## config.mk

```make
export PLATFORM = ihp-sg13g2
export DESIGN_NAME = risc_control_fsm_flat
export DESIGN_NICKNAME = d
export VERILOG_FILES = /design/src/rtl/risc_ctrl_if.sv /design/src/rtl/risc_control_fsm.sv /design/src/flat_wrapper.sv
export SDC_FILE = /design/constraint.sdc
export NUM_CORES = 1
export LEC_CHECK = 0
export BUFFER_PORTS_ARGS = -buffer_cell sg13g2_buf_4
export CAP_MARGIN = 15
export CELL_PAD_IN_SITES_DETAIL_PLACEMENT = 1
export CELL_PAD_IN_SITES_GLOBAL_PLACEMENT = 2
export CORE_AREA = 35 35 98 101
export DETAILED_ROUTE_END_ITERATION = 10
export DIE_AREA = 0 0 133 136
export PLACE_DENSITY_LB_ADDON = 0.1
export SLEW_MARGIN = 25
export SYNTH_ARGS = -nofsm -noshare
export SYNTH_HDL_FRONTEND = slang
export SYNTH_SLANG_ARGS = --single-unit
export TNS_END_PERCENT = 5
```

## constraint.sdc

```tcl
create_clock -name clk -period 0.85 [get_ports clk]
set_input_delay 0.0425 -clock clk [delete_from_list [all_inputs] [get_ports clk]]
set_output_delay 0.0425 -clock clk [all_outputs]
set_load 0.02 [all_outputs]
```

## src/rtl/risc_ctrl_if.sv

```systemverilog
// Control bundle between the tiny-RISC sequencer and its datapath/memory.
// The master is the sequencer. The slave is the datapath side, which supplies
// the opcode, zero flag and memory ack, and receives the strobes.
interface risc_ctrl_if;
  logic [2:0] opcode;
  logic       zero;
  logic       mem_ack;
  logic       sel_addr;
  logic       mem_rd;
  logic       mem_wr;
  logic       load_ir;
  logic       inc_pc;
  logic       load_pc;
  logic       load_acc;
  logic       pass;
  logic       add;
  logic       halt;
  logic       mem_err;
  logic [2:0] state;

  modport master (
    input  opcode, zero, mem_ack,
    output sel_addr, mem_rd, mem_wr, load_ir, inc_pc, load_pc, load_acc,
           pass, add, halt, mem_err, state
  );

  modport slave (
    output opcode, zero, mem_ack,
    input  sel_addr, mem_rd, mem_wr, load_ir, inc_pc, load_pc, load_acc,
           pass, add, halt, mem_err, state
  );
endinterface

```

## src/rtl/risc_control_fsm.sv

```systemverilog
// Fetch/decode/execute sequencer for the 8-bit tiny RISC CPU.
// Optional feature: define MEM_TIMEOUT_EN to halt with mem_err when memory
// fails to ack within TIMEOUT_CYCLES wait cycles. Without the macro the
// sequencer waits forever and mem_err is tied low.
module risc_control_fsm #(
  parameter int unsigned TIMEOUT_CYCLES = 16,
  parameter int unsigned CNT_W          = 8
) (
  input  logic         clk,
  input  logic         rst,
  risc_ctrl_if.master  bus
);

  typedef enum logic [2:0] {
    IDLE   = 3'd0,
    FETCH  = 3'd1,
    DECODE = 3'd2,
    OPRD   = 3'd3,
    STORE  = 3'd4,
    HALT   = 3'd5
  } state_t;

  localparam logic [2:0] OP_HLT = 3'b000;
  localparam logic [2:0] OP_SKZ = 3'b001;
  localparam logic [2:0] OP_ADD = 3'b010;
  localparam logic [2:0] OP_LDA = 3'b011;
  localparam logic [2:0] OP_STO = 3'b100;
  localparam logic [2:0] OP_JMP = 3'b101;

  // Reject a timeout that the wait counter cannot represent.
  if (TIMEOUT_CYCLES < 1 || TIMEOUT_CYCLES > (2**CNT_W) - 1) begin : g_bad_timeout
    $error("TIMEOUT_CYCLES must be in 1..2**CNT_W-1");
  end

  state_t state_q, state_d;
  logic   timeout;
  logic   wait_state;

  assign wait_state = (state_q == FETCH) || (state_q == OPRD) || (state_q == STORE);

`ifdef MEM_TIMEOUT_EN
  logic [CNT_W-1:0] wait_cnt_q;
  logic             err_q, err_d;

  assign timeout = (wait_cnt_q == CNT_W'(TIMEOUT_CYCLES - 1)) && !bus.mem_ack;
`else
  assign timeout = 1'b0;
`endif

  // Output decode and next-state selection from state, opcode, zero and ack.
  always_comb begin
    // NOTE: every signal gets a default first so no path leaves it unassigned (no latches).
    state_d      = state_q;
`ifdef MEM_TIMEOUT_EN
    err_d        = err_q;
`endif
    bus.sel_addr = 1'b0;
    bus.mem_rd   = 1'b0;
    bus.mem_wr   = 1'b0;
    bus.load_ir  = 1'b0;
    bus.inc_pc   = 1'b0;
    bus.load_pc  = 1'b0;
    bus.load_acc = 1'b0;
    bus.pass     = 1'b0;
    bus.add      = 1'b0;
    bus.halt     = 1'b0;

    case (state_q)
      IDLE: state_d = FETCH;

      FETCH: begin
        bus.mem_rd = 1'b1;
        if (bus.mem_ack) begin
          bus.load_ir = 1'b1;
          bus.inc_pc  = 1'b1;
          state_d     = DECODE;
        end else if (timeout) begin
          state_d = HALT;
`ifdef MEM_TIMEOUT_EN
          err_d   = 1'b1;
`endif
        end
      end

      DECODE: begin
        bus.sel_addr = 1'b1;
        case (bus.opcode)
          OP_HLT:         state_d = HALT;
          OP_SKZ: begin
            bus.inc_pc = bus.zero;
            state_d    = FETCH;
          end
          OP_JMP: begin
            bus.load_pc = 1'b1;
            state_d     = FETCH;
          end
          OP_ADD, OP_LDA: state_d = OPRD;
          OP_STO:         state_d = STORE;
          default:        state_d = FETCH;
        endcase
      end

      OPRD: begin
        bus.sel_addr = 1'b1;
        bus.mem_rd   = 1'b1;
        bus.pass     = (bus.opcode == OP_LDA);
        bus.add      = (bus.opcode == OP_ADD);
        if (bus.mem_ack) begin
          bus.load_acc = 1'b1;
          state_d      = FETCH;
        end else if (timeout) begin
          state_d = HALT;
`ifdef MEM_TIMEOUT_EN
          err_d   = 1'b1;
`endif
        end
      end

      STORE: begin
        bus.sel_addr = 1'b1;
        bus.mem_wr   = 1'b1;
        if (bus.mem_ack) begin
          state_d = FETCH;
        end else if (timeout) begin
          state_d = HALT;
`ifdef MEM_TIMEOUT_EN
          err_d   = 1'b1;
`endif
        end
      end

      HALT:    bus.halt = 1'b1;

      default: state_d = IDLE;
    endcase

    // Reset masks every output, even before the state register has cleared.
    if (rst) begin
      bus.sel_addr = 1'b0;
      bus.mem_rd   = 1'b0;
      bus.mem_wr   = 1'b0;
      bus.load_ir  = 1'b0;
      bus.inc_pc   = 1'b0;
      bus.load_pc  = 1'b0;
      bus.load_acc = 1'b0;
      bus.pass     = 1'b0;
      bus.add      = 1'b0;
      bus.halt     = 1'b0;
    end
  end

  assign bus.state = rst ? 3'd0 : state_q;

`ifdef MEM_TIMEOUT_EN
  assign bus.mem_err = err_q && !rst;
`else
  assign bus.mem_err = 1'b0;
`endif

  // State register plus wait counter and sticky error flag when enabled.
  always_ff @(posedge clk) begin
    // NOTE: sequential state uses non-blocking assignments; reset here is synchronous.
    if (rst) begin
      state_q    <= IDLE;
`ifdef MEM_TIMEOUT_EN
      wait_cnt_q <= '0;
      err_q      <= 1'b0;
`endif
    end else begin
      state_q    <= state_d;
`ifdef MEM_TIMEOUT_EN
      err_q      <= err_d;
      if (state_d != state_q || bus.mem_ack)
        wait_cnt_q <= '0;
      else if (wait_state)
        wait_cnt_q <= wait_cnt_q + 1'b1;
`endif
    end
  end

`ifndef MEM_TIMEOUT_EN
  // Wait-state decode only feeds the timeout counter.
  logic unused_ok;
  assign unused_ok = wait_state;
`endif

endmodule

```

## src/flat_wrapper.sv

```systemverilog
// flat-port wrapper written by rule: the top's interface ports become plain ports
module risc_control_fsm_flat 
#(
  parameter int unsigned TIMEOUT_CYCLES = 16,
  parameter int unsigned CNT_W          = 8
)
  (clk, rst, bus_opcode, bus_zero, bus_mem_ack, bus_sel_addr, bus_mem_rd, bus_mem_wr, bus_load_ir, bus_inc_pc, bus_load_pc, bus_load_acc, bus_pass, bus_add, bus_halt, bus_mem_err, bus_state);
  risc_ctrl_if bus_i ();
  input  logic clk;
  input  logic rst;
  input wire logic [$bits(bus_i.opcode)-1:0] bus_opcode;
  input wire logic [$bits(bus_i.zero)-1:0] bus_zero;
  input wire logic [$bits(bus_i.mem_ack)-1:0] bus_mem_ack;
  output wire logic [$bits(bus_i.sel_addr)-1:0] bus_sel_addr;
  output wire logic [$bits(bus_i.mem_rd)-1:0] bus_mem_rd;
  output wire logic [$bits(bus_i.mem_wr)-1:0] bus_mem_wr;
  output wire logic [$bits(bus_i.load_ir)-1:0] bus_load_ir;
  output wire logic [$bits(bus_i.inc_pc)-1:0] bus_inc_pc;
  output wire logic [$bits(bus_i.load_pc)-1:0] bus_load_pc;
  output wire logic [$bits(bus_i.load_acc)-1:0] bus_load_acc;
  output wire logic [$bits(bus_i.pass)-1:0] bus_pass;
  output wire logic [$bits(bus_i.add)-1:0] bus_add;
  output wire logic [$bits(bus_i.halt)-1:0] bus_halt;
  output wire logic [$bits(bus_i.mem_err)-1:0] bus_mem_err;
  output wire logic [$bits(bus_i.state)-1:0] bus_state;
  assign bus_i.opcode = bus_opcode;
  assign bus_i.zero = bus_zero;
  assign bus_i.mem_ack = bus_mem_ack;
  assign bus_sel_addr = bus_i.sel_addr;
  assign bus_mem_rd = bus_i.mem_rd;
  assign bus_mem_wr = bus_i.mem_wr;
  assign bus_load_ir = bus_i.load_ir;
  assign bus_inc_pc = bus_i.inc_pc;
  assign bus_load_pc = bus_i.load_pc;
  assign bus_load_acc = bus_i.load_acc;
  assign bus_pass = bus_i.pass;
  assign bus_add = bus_i.add;
  assign bus_halt = bus_i.halt;
  assign bus_mem_err = bus_i.mem_err;
  assign bus_state = bus_i.state;
  risc_control_fsm #(.TIMEOUT_CYCLES(TIMEOUT_CYCLES), .CNT_W(CNT_W)) u_core (.clk(clk), .rst(rst), .bus(bus_i));
endmodule
```

== After elaboration in Yosys (flattened, before gate mapping) ==
Index checks and enable logic that the tools add are counted.
Cells by class
  eq/ne operators: 12
  multiplexer cells: 28
  bitwise operators: 1
  reductions and logical operators: 7
Operators by type and width (number)
  1-bit two-way mux: 22
  3-bit case mux with 5 select lines: 1
  3-bit by 2-bit == test with 1-bit output, second input constant: 4
  3-bit == test, second input constant: 4
  3-bit two-way mux: 3
  3-bit case mux with 3 select lines: 1
  3-bit by 1-bit == test with 1-bit output, second input constant: 2
  3-bit zero test: 2
  2-bit OR reduction: 3
  3-bit AND reduction: 1
  3-bit OR reduction: 1
  2-bit by 1-bit inequality test with 1-bit output, second input constant: 1
  2-bit inequality test, second input constant: 1
  1-bit case mux with 2 select lines: 1
  1-bit NOT: 1
Storage, ports and cells
  bits in registers: 3
  input port bits: 7
  output and inout bits: 14
  word-level logic and storage cells: 49

== Longest topological paths before layout ==
Gate-level depths: netlist (run 1).
  word-level depth: 4
  mapped depth: 5
  mapped depth without buffers: 4

== Least setup slack after synthesis (run 1) ==
OpenSTA, ideal clock, no wires.
  path kind: register to output
  start point: reg u_core.state_q[0]
  end point: out bus_inc_pc
  arrival time: 722 ps
  data required time: 808 ps
  slack: 86 ps
  cell stages (with the launch flop): 6
  path buffers: 1
  path through: dfrbpq_1 > buf_8 > nand2b_2 > nor4_2 > a21oi_1 > inv_1
On the way
  longest elaborated chain between the ends: 3
  elaborated cells between the ends (all ways): 4
  those cells by class: eq/ne (2); mux (2)
Ends and longest elaborated chain
  start: declaration: line risc_control_fsm.sv:35  | state_t state_q, state_d;
  start signal: assignment: line risc_control_fsm.sv:170  | state_q <= state_d;
  3-bit by 2-bit == test with 1-bit output / 3-bit by 1-bit == test with 1-bit output (equally long branches): line risc_control_fsm.sv:68  | case (state_q)
  1-bit case mux with 2 select lines (*): line risc_control_fsm.sv:68
  1-bit two-way mux (*): line risc_control_fsm.sv:138  | if (rst) begin
  end: declaration: line flat_wrapper.sv:18  | output wire logic [$bits(bus_i.inc_pc)-1:0] bus_inc_pc;
Every way passes the cells marked *; elsewhere a longest branch is shown, timed or not.

== Worst setup path after layout (run 1) ==
Same ends and word-level chain as after synthesis.

==> results of run 1 <==
final timing paths:
path	end	depth (start not counted)	from
max	bus_inc_pc	5	u_core.state_q[0]$_SDFFE_PP0P_
min	u_core.state_q[2]$_SDFFE_PP0P_	4	bus_mem_ack
max reg2reg	u_core.state_q[1]$_SDFFE_PP0P_	5	u_core.state_q[1]$_SDFFE_PP0P_
min reg2reg	u_core.state_q[1]$_SDFFE_PP0P_	2	u_core.state_q[2]$_SDFFE_PP0P_
what timing repair did:
action / 4_1_cts / 5_1_grt
endpoints found under the setup margin: 8 / 11
setup buffers: 8 / 0
gates resized for setup: 8 / 4
cloned: 0 / 0
pin swaps: 4 / 1
synthesized netlist by cell type:
cell type	n	area share (%)
nor2_1	8	9.9
inv_1	6	5.6
a21oi_1	5	7.7
nor2b_1	4	6.2
nor3_1	4	6.2
dfrbpq_1	3	25
nand2b_1	2	3.1
nand2b_2	2	4.9
nor4_1	2	3.7
nor4_2	2	7.4
o21ai_1	2	3.1
a221oi_1	1	2.5
and2_1	1	1.5
buf_1	1	1.2
buf_8	1	4.0
nand2_1	1	1.2
or2_2	1	1.9
tiehi	1	1.2
tielo	1	1.2
xor2_1	1	2.5
report_power, final:
part	switching (mW)	internal, mW	total (mW)
clock network	0.0475	0.0723	0.120
registers	0.00562	0.204	0.210
logic	0.0768	0.0830	0.160
total	0.130	0.359	0.489
worst register-to-register path, delay by kind of cell (launching register included):
family                 cells  stage delay [ps]
AO/OA/AOI/OAI              1               50
AND/OR/NAND/NOR            2              180
flip-flops                 1              200
buffers and inverters      2              200
metrics by stage:
step / instance area (um2) / setup slack, ps / TNS, ps / hold slack [ps] / total power, mW
3_3_place_gp: 884 / 4.66 / 0 / 285 / 0.335
2_1_floorplan: 602 / 85.6 / 0 / 98.4 / 0.283
4_1_cts: 1060 / -66.1 / -246 / 153 / 0.492
5_1_grt: 1080 / -123 / -657 / 170 / 0.518
3_5_place_dp: 884 / 14.2 / 0 / 286 / 0.333
6_report: 1080 / -51.5 / -194 / 151 / 0.489
cell usage in the layout, fill, tap and decap left out, types with 2 or more instances in the layout:
cell type | Yosys | final
dfrbpq_2 | 0 | 2
buf_4 | 0 | 19
a21oi_1 | 5 | 5
nor2b_1 | 4 | 3
nor2_1 | 8 | 7
inv_1 | 6 | 7
nor4_2 | 2 | 4
buf_8 | 1 | 3
nand2b_1 | 2 | 2
o21ai_1 | 2 | 2
buf_2 | 0 | 6
nor3_1 | 4 | 2
nor3_2 | 0 | 2
nand2b_2 | 2 | 2
tiehi | 1 | 3
buf_1 | 1 | 7
cell families (layout without fill, tap and decap cells):
logic type	after synthesis	after routing	synth area share, %
simple gates	27	27	46.0
compound gates	8	8	13.3
buf+inv	8	42	10.8
flops	3	3	25.0
other cells	2	4	2.47
xor+xnor	1	1	2.47
layout make-up:
| cell class | instances | area, um2 |
|---|---|---|
| fillers | 304 | 2730 |
| multi-input cells | 36 | 406 |
| tie cells | 4 | 29.0 |
| repair buffers | 32 | 425 |
| flip-flops and latches | 3 | 151 |
| clock inverters | 1 | 5.44 |
| inverters | 6 | 32.7 |
| clock buffers | 3 | 27.2 |
routing by layer:
metal   routed length [um]  track usage, %
Metal2                1160            4.13
Metal3                1070            3.05
Metal4                   0               0
Metal5                   0               0
==> flow_metrics.py, run 1 <==
metrics = {
    "clock_tree": {
        "cts.clk_slew.worst_paths_ps": 30,
        "htreeDepth": 1,
        "cts_tree": "built",
        "clock-root-buffer": "buf_2",
        "ctsHoldBuffers": 0,
        "clock_path_buffers": 2,
        "clkLatencyLatePin_ps": 140,
        "clkSinkCount": 3,
        "cts-buffers-inserted": 3,
    },
    "min_path": {
        "hold_path_class": "input pin to register",
    },
    "floorplan": {
        "io_pins": 21,
        "start_util_pct": 15.5,
        "dieHeight_um": 136,
        "core_mm2": 0.00380,
        "core.rowCount": 16,
        "n_tap_cell": 0,
        "die_x_um": 133,
        "die_area_mm2": 0.0181,
    },
    "setup_path": {
        "crit_required_ps": 810,
        "max_stage_delay_ps": 200,
        "path_class": "register to output port",
        "cp-end-kind": "output port",
        "r2r_slack_ps": 90,
        "critical-path-top-delay-family": "simple AND/OR/NAND/NOR gates",
        "start_kind": "register",
        "cp_max_fo": 3,
        "path_cells": "or2_2 > nor4_2 > a21oi_1 > inv_1 > buf_8",
        "cpMaxStageDelayCell": "dfrbpq_2",
        "cp_data_arrival_time_ps": 860,
        "crit_buf_inv": 2,
    },
    "routing": {
        "dr.pass1.iters": 2,
        "wl_um": 2230,
        "route.detailed.drc": 0,
        "dr.first_iter.drc_count": 2,
        "ant_nets": 0,
        "num_vias": 414,
        "via_per_inst": 4.87,
        "routedWlPerCell_um": 26.2,
    },
    "placement": {
        "hpwlAfterDp_um": 1880,
        "dpl.cell_count": 73,
        "gp_congestion": 0.486,
        "portBuffers": 19,
    },
    "timing": {
        "setup_viol": 5,
        "finalCriticalPeriod_ps": 902,
        "layout_setup_ws_ps": -51.5,
        "fin_crit_sh_pct": 106,
        "max_clock_freq_ghz": 1.11,
        "grt_setup_unrepaired": "yes",
        "worst_pin_slew_ps": 143,
        "drv_slew": 0,
        "finalHoldViolations": 0,
        "timing.slew.headroom_pct": 94.3,
        "drv_fanout": 0,
        "skew_ps": 6.48,
    },
    "logic_synthesis": {
        "synth_warnings": 1,
        "yosysSeqAreaShare_pct": 25.0,
        "ys_types": 20,
        "synthesis.area_um2": 588,
        "synth_area_per_cell_um2": 12.0,
        "syn-instance-count": 49,
        "yosys_register_bits": 3,
    },
    "cells_and_area": {
        "drive_above_1_share_pct": 48.2,
        "final_net_count": 93,
        "n_antenna_cell": 0,
        "area_delta_synth_final_pct": 83.0,
        "regMostFlops": "u_core.state_q",
        "largest_reg_flops": 3,
        "final_util_pct": 28.3,
        "final_cells": 85,
        "reg_top3": "u_core.state_q: 3 flops",
    },
    "global_route": {
        "grt_max_degree": 7,
        "grt_pass1_wl_um": 3350,
        "grt_pass1_vias": 474,
        "grt_antenna_before_repair": 0,
        "overflow": 0,
        "grt_use_total_pct": 1.77,
    },
    "power": {
        "powerDensity_mw_per_mm2": 455,
        "cellLeakagePower_nw": 169,
        "vdd_drop_max_mv": 3.21,
    },
    "run": {
        "maxCapViolCount": 0,
    },
    "status": {
        "status": "complete, but fails checks",
        "violations": "setup timing",
    },
}
Note: power is estimated with default switching activity, not from simulation.
==> run 2: changes to the inputs <==
--- a/config.mk
+++ b/config.mk
@@ -13,7 +13,8 @@
 export DETAILED_ROUTE_END_ITERATION = 10
 export DIE_AREA = 0 0 133 136
 export PLACE_DENSITY_LB_ADDON = 0.1
-export SLEW_MARGIN = 25
+export RECOVER_POWER = 100
+export SLEW_MARGIN = 40
 export SYNTH_ARGS = -nofsm -noshare
 export SYNTH_HDL_FRONTEND = slang
 export SYNTH_SLANG_ARGS = --single-unit
==> run 2 against run 1 <==
The run still ends with setup timing unresolved; clock skew unchanged; via count up 0.72%; clock power about the same; critical path type unchanged; largest power group unchanged; highest routed layer unchanged; critical endpoint unchanged; largest cell class unchanged; non-clock buffer count unchanged; core utilization about the same; flip-flop and latch count unchanged.
==> flow_metrics.py, run 2 (same netlist as run 1, synthesis figures left out) <==
metrics = {
    "status": {
        "status": "complete, but fails checks",
        "violations": "setup timing",
    },
    "setup_path": {
        "cp_max_fo": 3,
        "max_stage_delay_ps": 200,
        "crit_path_start": "u_core.state_q[0]$_SDFFE_PP0P_",
        "crit_required_ps": 810,
        "cp-end-kind": "output port",
        "path_cells": "or2_2 > nor4_2 > a21oi_1 > inv_1 > buf_8",
        "start_kind": "register",
        "cp_data_arrival_time_ps": 860,
        "r2r-start": "u_core.state_q[1]$_SDFFE_PP0P_",
        "path_class": "register to output port",
        "r2r_cells": 5,
        "cpMaxStageDelayCell": "dfrbpq_2",
    },
    "timing": {
        "layout_setup_ws_ps": -51.7,
        "timing.slew.headroom_pct": 94.3,
        "hold_ws_ps": 150,
        "setup_viol": 5,
        "grt_setup_unrepaired": "yes",
        "skew_ps": 6.48,
        "finalHoldViolations": 0,
        "finalCriticalPeriod_ps": 902,
        "worst_pin_slew_ps": 143,
        "fin_tns_setup_ps": -194,
        "max_clock_freq_ghz": 1.11,
        "drv_fanout": 0,
        "fin_crit_sh_pct": 106,
        "drv_slew": 0,
    },
    "routing": {
        "dr_wl_metal3_um": 1070,
        "ant_nets": 0,
        "dr.first_iter.drc_count": 1,
        "routedWlPerCell_um": 26.3,
        "num_vias": 417,
        "via_per_inst": 4.91,
        "route.layer.metal2.wl_um": 1160,
        "route.detailed.drc": 0,
        "wl_metal4_um": 0,
        "dr.pass1.iters": 2,
        "wl_um": 2240,
    },
    "floorplan": {
        "start_util_pct": 15.5,
        "n_tap_cell": 0,
        "io_pins": 21,
        "die_x_um": 133,
        "dieHeight_um": 136,
        "core.rowCount": 16,
        "die_area_mm2": 0.0181,
        "core_mm2": 0.00380,
    },
    "power": {
        "p_clk_share_pct": 24.5,
        "switching_share_pct": 26.5,
        "p_sw_mw": 0.130,
        "powerDensity_mw_per_mm2": 455,
        "vdd_drop_max_mv": 3.19,
        "cellLeakagePower_nw": 169,
        "internal-power_mw": 0.359,
        "power_frac_comb_pct": 32.6,
        "p_seq_share_pct": 42.9,
    },
    "min_path": {
        "hold_path_class": "input pin to register",
        "min_from": "bus_mem_ack",
        "hold_depth": 4,
    },
    "clock_tree": {
        "clock-root-buffer": "buf_2",
        "cts-buffers-inserted": 3,
        "cts.clk_slew.worst_paths_ps": 30,
        "clock_path_buffers": 2,
        "cts_tree": "built",
        "clkLatencyLatePin_ps": 140,
        "htreeDepth": 1,
        "clkSinkCount": 3,
    },
    "cells_and_area": {
        "area_delta_synth_final_pct": 82.7,
        "reg_top3": "u_core.state_q: 3 flops",
        "n_antenna_cell": 0,
        "final_cell_mix": "buf_4, buf_1, inv_1, nor2_1",
        "final_util_pct": 28.2,
        "regMostFlops": "u_core.state_q",
        "largest_reg_flops": 3,
        "drive_above_1_share_pct": 47.1,
        "final_net_count": 93,
        "final_common_cell": "buf_4",
    },
    "placement": {
        "portBuffers": 19,
        "hpwlAfterDp_um": 1880,
        "gp_congestion": 0.486,
        "place_ws_ps": 14.2,
    },
    "global_route": {
        "grt_antenna_before_repair": 0,
        "grt_max_degree": 7,
        "grt_pass1_vias": 474,
        "overflow": 0,
        "grt_use_total_pct": 1.77,
        "grt_pass1_wl_um": 3350,
    },
    "run": {
        "maxCapViolCount": 0,
    },
}
run 2: path summary, 6_finish.rpt:
check                           slack [ps]                             end
worst max register to register          80  u_core.state_q[1]$_SDFFE_PP0P_
worst max-delay path                   -50                      bus_inc_pc
worst min register to register         440  u_core.state_q[2]$_SDFFE_PP0P_
worst min-delay path                   150  u_core.state_q[2]$_SDFFE_PP0P_
run 2: cell type report:
type                       count  area (um2)
fill                         305        2730
clock buffer                   3        27.2
sequential                     3         151
clock inverter                 1        5.44
inverter                       6        32.7
timing repair buffer          32         423
multi-input combinational     36         406
tie                            4        29.0
run 2: power groups by stage:
| stage | sequential [mW] | combinational, mW | clock, mW |
|---|---|---|---|
| after detailed placement | 0.211 | 0.122 | 0 |
| after CTS | 0.209 | 0.159 | 0.123 |
| after floorplan | 0.209 | 0.0742 | 0 |
| final | 0.210 | 0.159 | 0.120 |
| after global routing | 0.210 | 0.176 | 0.132 |
| after global placement | 0.210 | 0.125 | 0 |
run 2: worst max-delay path: cells and delay by family, from the launching register on:
kind	cells	cell delay (ps)
compound gates	1	100
buf+inv	2	140
simple gates	2	290
flops	1	200
run 2: through the flow:
step / power [mW] / cell area [um2] / cells
floorplan: 0.283 / 602 / 51
global placement: 0.335 / 884 / 73
detailed placement: 0.333 / 884 / 73
CTS: 0.492 / 1060 / 85
global route: 0.518 / 1070 / 85
finish: 0.489 / 1070 / 85
run 2: repair_timing:
item,CTS,global route
endpoints found under the hold margin,0,0
setup buffers,8,0
resized for setup,8,4
hold buffers,0,0
pin swaps,4,1
setup endpoints to repair,8,11
run 2: routing by layer:
layer,up-vias,part of all wire [%],global-route usage (%)
Metal5,-,0,0
Metal4,0,0,0
Metal1,230,-,-
Metal3,0,48,3.05
Metal2,187,52,4.13
